$ cat src/rtl/rr_arb_idx8_pkg.sv
// Shared constants, FSM encoding and rotating-priority helper for round-robin arbiters.
package rr_arb_idx8_pkg;

  localparam int N    = 8;
  localparam int IDXW = 3;

  typedef enum logic {
    IDLE  = 1'b0,
    GRANT = 1'b1
  } state_t;

  // First set bit of vec, scanning base, base+1, ... modulo N; 0 when vec is empty.
  function automatic logic [IDXW-1:0] rr_first(input logic [N-1:0]    vec,
                                               input logic [IDXW-1:0] base);
    logic [IDXW-1:0] cand;
    logic [IDXW-1:0] win;
    logic            found;
    win   = '0;
    found = 1'b0;
    for (int i = 0; i < N; i++) begin
      cand = IDXW'(int'(base) + i);
      if (!found && vec[cand]) begin
        win   = cand;
        found = 1'b1;
      end
    end
    return win;
  endfunction

endpackage

$ cat src/rtl/rr_pick8.sv
// Combinational rotating-priority picker: lowest index at or after ptr (mod 8) wins.
module rr_pick8
  import rr_arb_idx8_pkg::*;
(
  input  logic [N-1:0]    req,
  input  logic [IDXW-1:0] ptr,
  output logic [IDXW-1:0] winner,
  output logic            any
);

  always_comb begin
    winner = rr_first(req, ptr);
    any    = |req;
  end

endmodule

$ cat src/rtl/rr_arb_idx8.sv
// Round-robin arbiter over 8 requesters; drives a 3-to-8 decoder with registered idx/en.
//
//   state | meaning
//   IDLE  | no grant; arbitrate req from ptr, en=0 (always at least one dead cycle)
//   GRANT | idx owns the bus until it drops req or hits MAX_HOLD cycles
module rr_arb_idx8
  import rr_arb_idx8_pkg::*;
#(
  parameter int MAX_HOLD = 15
) (
  input  logic            clk,
  input  logic            rst,
  input  logic [N-1:0]    req,
  output logic [IDXW-1:0] idx,
  output logic            en,
  output logic            timeout
);

  localparam int HW = (MAX_HOLD < 1) ? 1 : $clog2(MAX_HOLD + 1);
  localparam logic [HW-1:0] HOLD_LAST = (MAX_HOLD < 1) ? '0 : HW'(MAX_HOLD - 1);

  state_t          state;
  logic [IDXW-1:0] ptr;
  logic [HW-1:0]   hold_cnt;
  logic [IDXW-1:0] winner;
  logic            any;

  rr_pick8 u_pick (
    .req    (req),
    .ptr    (ptr),
    .winner (winner),
    .any    (any)
  );

  always_ff @(posedge clk) begin
    if (rst) begin
      state    <= IDLE;
      ptr      <= '0;
      hold_cnt <= '0;
      idx      <= '0;
      en       <= 1'b0;
      timeout  <= 1'b0;
    end else begin
      timeout <= 1'b0;
      case (state)
        IDLE: begin
          if (any) begin
            idx      <= winner;
            en       <= 1'b1;
            hold_cnt <= '0;
            state    <= GRANT;
          end
        end
        GRANT: begin
          if (!req[idx]) begin
            en    <= 1'b0;
            ptr   <= idx + 1'b1;
            state <= IDLE;
          end else if ((MAX_HOLD != 0) && (hold_cnt == HOLD_LAST)) begin
            // forced release; ptr still advances so the hog drops to lowest priority
            en      <= 1'b0;
            timeout <= 1'b1;
            ptr     <= idx + 1'b1;
            state   <= IDLE;
          end else begin
            hold_cnt <= hold_cnt + 1'b1;
          end
        end
        default: begin
          en    <= 1'b0;
          state <= IDLE;
        end
      endcase
    end
  end

endmodule

$ cat config.mk
export PLATFORM = ihp-sg13g2
export DESIGN_NAME = rr_arb_idx8
export DESIGN_NICKNAME = d
export VERILOG_FILES = /design/src/rtl/rr_arb_idx8_pkg.sv /design/src/rtl/rr_pick8.sv /design/src/rtl/rr_arb_idx8.sv
export SDC_FILE = /design/constraint.sdc
export NUM_CORES = 1
export LEC_CHECK = 0
export ABC_AREA = 1
export BUFFER_PORTS_ARGS = -buffer_cell sg13g2_buf_4
export CORE_MARGIN = 22
export CORE_UTILIZATION = 45
export CTS_CLUSTER_DIAMETER = 30
export DETAILED_ROUTE_END_ITERATION = 8
export GPL_TIMING_DRIVEN = 0
export PLACE_DENSITY = 0.6
export SKIP_CTS_REPAIR_TIMING = 1
export SLEW_MARGIN = 20
export SYNTH_ARGS = -nofsm -noshare
export SYNTH_HDL_FRONTEND = slang
export SYNTH_SLANG_ARGS = --single-unit
export TNS_END_PERCENT = 10
$ cat constraint.sdc
create_clock -name clk -period 1.6 [get_ports clk]
set_input_delay 0.24 -clock clk [delete_from_list [all_inputs] [get_ports clk]]
set_output_delay 0.24 -clock clk [all_outputs]
set_load 0.05 [all_outputs]
# Yosys cells after proc, flatten, opt, wreduce, memory -nomap -nowiden
# Cells that the tools add are included.
# W data, S select, Z words.
# totals
in_bits,10
ram_bits,0
regBits,13
latch_bits,0
rom_bits,0
mem_count,0
# op_classes
n_mux,48
shifts,0
n_div,0
reduce_logical,20
n_addsub,9
n_lt_le_gt_ge,9
multipliers,0
n_eq_ne,6
bitwise_logic,2
# op_table
operator,n
$lt A3 B4 Y1 const B,9
$mux W3,10
$bmux W1 S3,9
$mux W1,23
$add A3 B3 Y3 const B,4
$mux W4,3
$pmux W4 S2,1
$reduce_or A8 Y1,1
$logic_and A1 B1 Y1,7
$logic_not A1 Y1,7
$add A3 B1 Y3 const B,2
$add A3 B2 Y3 const B,2
$reduce_and A2 Y1,3
$add A4 B1 Y4 const B,1
$eq A4 B4 Y1 const B,1
$ne A2 B1 Y1 const B,2
$ne A2 B2 Y1 const B,2
$pmux W1 S2,2
$ne A3 B2 Y1 const B,1
$reduce_and A3 Y1,1
$reduce_or A3 Y1,1
$not A1 Y1,2

# Longest topological paths before layout
# Gate-level depths: netlist (run 1).
# depth
word_depth,24
depth_mapped,16
mapped_depth_nobuf,15

# Hierarchy
# Synthesis (run 1) repeated with hierarchy kept, for this count alone.
# hier_totals
hier_cells,215
area_unflattened_um2,2429.5
# by_module_without_submodules
mod,seq_area_each_um2,n_inst,cells_each,area_per_inst_um2
rr_arb_idx8,636.9,1,86,1300.9
rr_pick8,0.0,1,129,1128.6

# Worst setup path before layout (run 1)
# No wires, ideal clock.
# synth_path
path_type,flip-flop to flip-flop
start,reg ptr[0]
end,reg idx[1]
path_stages_with_launch,15
t_required_ps,1480
slack_ps,216
arrival_ps,1265
path_buffers,1
cell_sequence,dfrbpq_1 -> buf_16 -> xnor2_1 -> nand2_1 -> nand3_1 -> nand2_2 -> nor2_2 -> nand3_1 -> nor2_1 -> nand3_1 -> nand2_1 -> nand2_1 -> nand2_1 -> nor2b_1 -> nor2b_1
# synth_via
elab_chain_len,24
elab_cells_between_ends,52
classes_between,7 x add/sub; 31 x mux; 14 x reduce/logical
# synth_rtl
item,line_no,source
start: declaration,rr_arb_idx8.sv:23,logic [IDXW-1:0] ptr;
start signal: assignment,rr_arb_idx8.sv:57,ptr <= idx + 1'b1;
start signal: assignment,rr_arb_idx8.sv:63,ptr <= idx + 1'b1;
branches (longest 23 deep; another with $add A3 B1 Y3),n/a,
$mux W3 (*),rr_arb_idx8_pkg.sv:22,if (!found && vec[cand]) begin
end signal: assignment,rr_arb_idx8.sv:48,idx <= winner;
end: declaration,rr_arb_idx8.sv:14,"output logic [IDXW-1:0] idx,"
# Every way passes the cells marked *. The select of a mux whose other input is x is not followed.
# A chain may end at the register's enable or synchronous reset.

# Final worst setup path (run 1)
# Same ends and word-level chain as after synthesis.

==> results.txt, run 1 <==
status = finished, final reports clean
type of origin of the critical path = register
Clock Power Share = 8.7%
Yosys warning count = 1
Slew @ Worst Pin = 321 ps
clock buffer depth = 2
Distinct cells, synth = 24
final setup skew = 4.12 ps
share of post-route cells with drive strength above 1 = 18.5%
antenna violations before repair = 0
Mapped Cells = 212
DRT antenna net count = 0
Finished Core Util = 60.8%
I/O pin count = 15
total wire length = 5230 µm
dpl cell area = 2690 µm²
Pint = 0.946 mW
crit path cell chain = buf_2 -> nand2_2 -> buf_1 -> xnor2_1 -> nand3_1 -> nand2_2 -> nor2_2 -> nand3_1 -> nor2_1 -> nand3_1 -> nand2_1 -> nand2_2 -> nand2_2 -> nor2b_2 -> nor2b_1
most frequent cell on the critical path = nand2_2
drt first pass iters = 4
VDD IR max = 4740 µV
clk root buf = buf_4
total of max-cap violations = 0
synthesized area = 2360 µm²
most frequent cells in the layout = 46 x nand2_1, 30 x nand3_1, 28 x inv_1
RSZ-0062 raised after global routing = true
row count = 18
Worst Setup End Kind = register
worst path arrival time = 1620 ps
pre-CTS WS = -346 ps
global route overflow = 0
Nets = 276
Die X = 116 µm
worst path required time = 1650 ps
clock latency on the worst-skew pair = 170 ps
first-pass GRT wire length = 8240 µm
Vias/cell = 5.76
critical path class = reg2reg
H-tree levels = 1
total design power = 1.56 mW
Core Area = 4900 µm²
Peak Freq = 638 MHz
HP Class = in2reg
Post-Layout Cell Count = 265
min cycle time layout = 1570 ps
Comb power frac = 57.0%
largest net degree at the start of global routing = 9
DRC Markers = 0
Die Ht = 116 µm
Leak Pwr = 133 nW
area delta synth->final = 26.0%
vias in the first global route = 1415
starting density of the core = 48.3%
CTS buffer count = 3
drt wl/cell = 19.7 µm
Mean Syn Cell Area = 11.2 µm²
Final Hold Fails = 0
final non-filler cell area = 2980 µm²
Critical-path top delay cell = dfrbpq_2
Setup Viol. Count Final = 0
max-fanout violation count = 0
final hold slack = 216 ps
Sw Share = 39.4%
sequential power share = 34.3%
hpwl dp = 4120 µm
die area = 13600 µm²
aggregate global-route resource usage = 5.19%
Crit Path Max Fanout = 4
initial drt markers = 89
DR vias = 1527
Final Cycle Share = 98.0%
Tap Count = 0
worst setup margin = 31.5 ps
Pwr Density = 524 nW/µm²
Slew headroom = 87.2%
Max Slew Vio Count = 0
Antenna Cells = 0
CTS sink cnt = 13
setup_tns = 0 ps
fraction of the yosys area taken by sequential cells = 26.9%
Final Wtd Congestion = 0.516
most common cell after layout, fill and taps aside = nand2_1
register bit total from synthesis = 13
Crit path largest cell delay = 230 ps
Switching Power = 0.616 mW
DP Cell Count = 243
clock-pin slew on the worst setup and hold paths = 50 ps
CTS tree = built
IO Port Bufs = 14
cell families after synthesis:
kind of cell	synth area share, %
buf+inv	12.0
compound gates	8.83
flops	26.9
xor+xnor	4.91
other cells	0.307
simple gates	47.0
cell usage after synthesis:
library cell / instances / share of area (%)
a21oi_1: 10 / 3.8
and2_1: 1 / 0.38
and3_1: 2 / 1.1
buf_1: 2 / 0.61
buf_16: 2 / 3.8
buf_4: 1 / 0.61
dfrbpq_1: 13 / 27
inv_1: 29 / 6.7
inv_2: 1 / 0.31
nand2_1: 52 / 16
nand2_2: 2 / 0.92
nand2b_1: 4 / 1.5
nand3_1: 30 / 12
nand3b_1: 1 / 0.54
nand4_1: 8 / 3.7
nor2_1: 18 / 5.5
nor2_2: 2 / 0.92
nor2b_1: 5 / 1.9
nor3_1: 6 / 2.3
nor3_2: 1 / 0.69
o21ai_1: 13 / 5.0
tiehi: 1 / 0.31
xnor2_1: 7 / 4.3
xor2_1: 1 / 0.61
flip-flops by register name, indices dropped and copies added, names as in the netlist:
signal,cells
hold_cnt,4
ptr,3
state,1
idx,3
en,1
timeout,1
power by group through the flow:
| stage | combinational (mW) | sequential [mW] | clock [mW] |
|---|---|---|---|
| global placement | 0.700 | 0.538 | 0 |
| detailed placement | 0.741 | 0.540 | 0 |
| global route | 0.978 | 0.541 | 0.155 |
| floorplan | 0.515 | 0.574 | 0 |
| finish | 0.890 | 0.536 | 0.136 |
| CTS | 0.744 | 0.534 | 0.140 |
worst max-delay path, delay by kind of cell, from the launching register on:
family | cells | cell delay [ps]
buffers and inverters | 2 | 190
and+or+nand+nor | 12 | 910
xor gates and xnor gates | 1 | 110
DFF | 1 | 230
final timing paths:
path              cells after the start    from  slack, ps     endpoint
setup reg to reg                     15  ptr[0]         30       idx[1]
hold / removal                        2     rst        220  hold_cnt[3]
hold reg to reg                       2      en        310           en
setup / recovery                     15  ptr[0]         30       idx[1]
routing by layer:
| layer | part of all wire, % | track usage [%] | wire [µm] |
|---|---|---|---|
| Metal2 | 50 | 12.4 | 2600 |
| Metal3 | 45 | 8.79 | 2370 |
| Metal4 | 4.9 | 0 | 259 |
| Metal5 | 0 | 0 | 0 |
final cells by class:
type,instances,area (µm²)
fill,292,1920
multi-input combinational,163,1490
tie,13,94.3
timing repair buffer,38,463
clock buffer,3,43.5
clock inverter,1,5.44
sequential,13,640
buffer,4,74.4
inverter,30,169
No activity file was read; power rests on OpenSTA's default activity.
==> inputs of run 2 (changes only) <==
--- a/config.mk
+++ b/config.mk
@@ -11,7 +11,7 @@
 export CORE_UTILIZATION = 45
 export CTS_CLUSTER_DIAMETER = 30
 export DETAILED_ROUTE_END_ITERATION = 8
-export GPL_TIMING_DRIVEN = 0
+export MAX_ROUTING_LAYER = Metal4
 export PLACE_DENSITY = 0.6
 export SKIP_CTS_REPAIR_TIMING = 1
 export SLEW_MARGIN = 20
==> run 2 against run 1 <==
  * Utilization is 4.7 points lower
  * Global-route usage increased by 2.1 points
  * Design area is 7.8% lower
  * Combinational power shrank 16%
  * Die area unchanged
  * Count of clock-buffer cells in the layout did not move
  * Fmax rose by 4.8%
  * Register-to-register slack improved by 70 ps
  * Sequential cell count unchanged
  * First-iteration DRC count down 2.2%
  * Critical path type unchanged
  * Critical endpoint is now idx[0]
  * Highest routed layer unchanged
==> results.txt, run 2 (synthesis results as in run 1) <==
min-delay src = rst
initial drt markers = 87
Tap Count = 0
Setup Viol. Count Final = 0
antenna violations before repair = 0
sequential power share = 38.7%
r2r setup slk = 100 ps
Antenna Cells = 0
Crit path largest cell delay = 260 ps
Final Wtd Congestion = 0.631
FF-to-FF End = idx[0]
Die Ht = 116 µm
share of post-route cells with drive strength above 1 = 13.9%
most common cell after layout, fill and taps aside = nand2_1
H-tree levels = 1
Leak Pwr = 142 nW
critical path class = reg2reg
HP Class = in2reg
DR vias = 1444
max reg flops = 4
Peak Freq = 668 MHz
end of the critical path = idx[0]
Reg with most FFs = hold_cnt
Top Registers = hold_cnt: 4 flops, idx: 3 flops, ptr: 3 flops
cell depth of the worst setup path = 13
drt wl/cell = 20.0 µm
drt first pass iters = 4
die area = 13600 µm²
DRT antenna net count = 0
Top delay family on crit path = simple AND/OR/NAND/NOR gates
global route overflow = 0
area delta synth->final = 16.2%
Critical-path top delay cell = dfrbpq_2
Crit. Startpoint = ptr[0]
Comb power frac = 51.5%
worst path required time = 1650 ps
Slew headroom = 89.8%
row count = 18
crit path cell chain = buf_8 -> nand2_1 -> nand2_1 -> nand2_1 -> nand3_1 -> nand2_2 -> nor2_2 -> nand3_1 -> nor2_1 -> nand3_1 -> nand3_1 -> nand2_1 -> a21oi_1
total wire length = 5030 µm
largest net degree at the start of global routing = 9
worst r2r src = ptr[0]
clock latency on the worst-skew pair = 170 ps
aggregate global-route resource usage = 7.27%
Finished Core Util = 56.1%
VDD IR max = 3520 µV
starting density of the core = 48.3%
CTS buffer count = 3
Worst Setup End Kind = register
I/O pin count = 15
CTS sink cnt = 13
Slew @ Worst Pin = 257 ps
worst path arrival time = 1540 ps
status = finished, final reports clean
Clock Power Share = 9.8%
total of max-cap violations = 0
IO Port Bufs = 14
Switching Power = 0.588 mW
Pwr Density = 526 nW/µm²
Sw Share = 40.7%
clk root buf = buf_4
most frequent cells in the layout = 48 x nand2_1, 30 x nand3_1, 29 x inv_1
R2R depth = 13
Vias/cell = 5.73
Die X = 116 µm
Final Cycle Share = 93.5%
max-fanout violation count = 0
Core Area = 4900 µm²
Pint = 0.858 mW
vias in the first global route = 1442
Nets = 263
Crit Path Max Fanout = 8
hpwl dp = 4180 µm
final setup skew = 0.876 ps
DRC Markers = 0
Max Slew Vio Count = 0
final hold slack = 205 ps
clock buffer depth = 2
CTS tree = built
clock-pin slew on the worst setup and hold paths = 50 ps
Final Hold Fails = 0
first-pass GRT wire length = 8230 µm
type of origin of the critical path = register
Buffers & Inverters on Critical Path = 1
min cycle time layout = 1500 ps
-- run 2: worst min-delay path by stage --
stage	end	slack (ps)	cells past startpoint
CTS	hold_cnt[3]	200	2
global placement	en	290	2
finish	hold_cnt[3]	200	2
global route	state	200	2
detailed placement	en	290	2
floorplan	hold_cnt[1]	280	2
-- run 2: worst register-to-register path, stage by stage (launching register included) --
cell and delay, ps:
dfrbpq_2 260, buf_8 110, nand2_1 50, nand2_1 60, nand2_1 80, nand3_1 80
nand2_2 80, nor2_2 100, nand3_1 120, nor2_1 90, nand3_1 110, nand3_1 70
nand2_1 70, a21oi_1 80
-- run 2: stage by stage --
step                      area (µm²)  instances  setup TNS, ps  worst slack (ps)  total power, mW
after floorplan                 2450        224              0               216             1.09
final                           2750        252              0               104             1.45
after CTS                       2630        244              0              18.5             1.38
after detailed placement        2590        240              0              55.7             1.23
after global routing            2750        252          -45.1             -24.1             1.56
after global placement          2590        240              0               125             1.21
-- run 2: cell type report --
cell class              instances  area, µm²
clock buffers                   3       43.5
flip-flops and latches         13        640
fillers                       308       2150
repair buffers                 29        332
multi-input cells             163       1460
tie cells                      13       94.3
inverters                      30        171
clock inverters                 1       5.44
-- run 2: power by group through the flow --
stage	Sequential, mW	Combinational, mW	Clock (mW)
final	0.559	0.745	0.141
after global routing	0.569	0.830	0.161
after CTS	0.557	0.674	0.150
after detailed placement	0.563	0.669	0
after global placement	0.560	0.652	0
after floorplan	0.574	0.515	0
-- run 2: metal layers --
layer   vias to the layer above  routed length, µm  GRT usage [%]
Metal2                      641               2500           12.4
Metal5                        -                  0              -
Metal1                      766                  -              -
Metal3                       37               2380           8.71
Metal4                        0                155          0.243
==> inputs of run 3 (changes only) <==
--- a/config.mk
+++ b/config.mk
@@ -12,7 +12,6 @@
 export CTS_CLUSTER_DIAMETER = 30
 export DETAILED_ROUTE_END_ITERATION = 8
 export MAX_ROUTING_LAYER = Metal4
-export PLACE_DENSITY = 0.6
 export SKIP_CTS_REPAIR_TIMING = 1
 export SLEW_MARGIN = 20
 export SYNTH_ARGS = -nofsm -noshare
==> run 3 against run 2 <==
  * Sequential cell count is the same
  * Utilization increased by 1.9 points
  * First-iteration DRC count increased by 17%
  * Power up 3.1%
  * Global-route usage is 0.19 points lower
  * Non-clock buffer count up 10
  * Largest power group unchanged
  * Largest cell class unchanged
  * Sequential share of layout area is 0.68 points lower
==> results.txt, run 3 (synthesis results as in run 1) <==
status = finished, final reports clean
HP Class = in2reg
DR vias = 1542
CTS tree = built
Peak Freq = 643 MHz
global route overflow = 0
min cycle time layout = 1550 ps
Tap Count = 0
DRT antenna net count = 0
Crit Path Max Fanout = 5
Leak Pwr = 137 nW
Die X = 116 µm
r2r setup slk = 50 ps
Sequential cell area = 642 µm²
final setup skew = 7.27 ps
area of the multi-input gates = 1470 µm²
worst path arrival time = 1610 ps
Nets = 273
Worst Setup End Kind = register
max-fanout violation count = 0
most frequent cells in the layout = 47 x nand2_1, 30 x nand3_1, 28 x inv_1
Antenna Cells = 0
RSZ-0062 raised after global routing = true
Final Cycle Share = 97.1%
Pwr Density = 525 nW/µm²
CTS buffer count = 3
clock-pin slew on the worst setup and hold paths = 50 ps
Slew headroom = 87.9%
Slew @ Worst Pin = 305 ps
Final Hold Fails = 0
aggregate global-route resource usage = 7.08%
Top Registers = hold_cnt: 4 flops, idx: 3 flops, ptr: 3 flops
drt first pass iters = 4
Die Ht = 116 µm
row count = 18
Core Area = 4900 µm²
critical path class = reg2reg
Crit path largest cell delay = 230 ps
Final Wtd Congestion = 0.673
worst path required time = 1660 ps
clock buffer depth = 2
initial drt markers = 102
IO Port Bufs = 14
setup_tns = 0 ps
Critical-path top delay cell = dfrbpq_2
antenna violations before repair = 0
area delta synth->final = 20.0%
# fillers = 308
DP Cell Count = 240
Vias/cell = 5.89
Reg with most FFs = hold_cnt
Top delay family on crit path = simple AND/OR/NAND/NOR gates
Post-Layout Cell Count = 262
DRC Markers = 0
largest net degree at the start of global routing = 9
type of origin of the critical path = register
die area = 13600 µm²
I/O pin count = 15
clk root buf = buf_4
clock latency on the worst-skew pair = 180 ps
Buffers & Inverters on Critical Path = 2
final hold slack = 199 ps
VDD IR max = 3920 µV
starting density of the core = 48.3%
Max Slew Vio Count = 0
first-pass GRT wire length = 8100 µm
CTS sink cnt = 13
vias in the first global route = 1396
Setup Viol. Count Final = 0
H-tree levels = 1
total wire length = 5160 µm
hpwl dp = 4140 µm
most common cell after layout, fill and taps aside = nand2_1
share of post-route cells with drive strength above 1 = 15.3%
drt wl/cell = 19.7 µm
max reg flops = 4
crit path cell chain = buf_8 -> nand2_2 -> inv_2 -> nor2_2 -> nand2_2 -> nand3_1 -> nand2_2 -> nor2_2 -> nand3_1 -> nor2_1 -> nand3_1 -> nand2_1 -> nand2_1 -> nand2_1 -> nor2b_1 -> nor2b_1
total of max-cap violations = 0
-- run 3: final timing paths --
check	start	to	cells past startpoint
max	ptr[0]	idx[1]	16
min	rst	hold_cnt[3]	2
max reg2reg	ptr[0]	idx[1]	16
min reg2reg	en	en	2
-- run 3: area by class of cell --
class,count,share of cell area (%)
Tie cell,13,3.32
Clock buffer,3,1.53
Sequential cell,13,22.6
Timing Repair Buffer,39,14.5
Multi-Input combinational cell,163,51.7
Inverter,30,6.07
Clock inverter,1,0.192
-- run 3: per-stage QoR --
step           power [mW]  worst slack (ps)  util, %  instance area [µm²]
2_1_floorplan        1.09               216        -                 2450
3_3_place_gp         1.21              56.1     52.8                 2590
3_5_place_dp         1.23             -15.1     52.8                 2590
4_1_cts              1.37             -42.3     53.8                 2630
5_1_grt              1.59             -97.6     57.9                 2840
6_report             1.49              46.0     57.9                 2840
-- run 3: layer usage --
metal | track usage, % | wire (µm)
Metal4 | 0.208 | 313
Metal2 | 11.7 | 2440
Metal5 | - | 0
Metal3 | 8.74 | 2410
-- run 3: where the power goes --
group	internal, mW	switching (mW)
clock network	0.0711	0.0709
logic	0.313	0.476
registers	0.506	0.0535
total	0.890	0.601
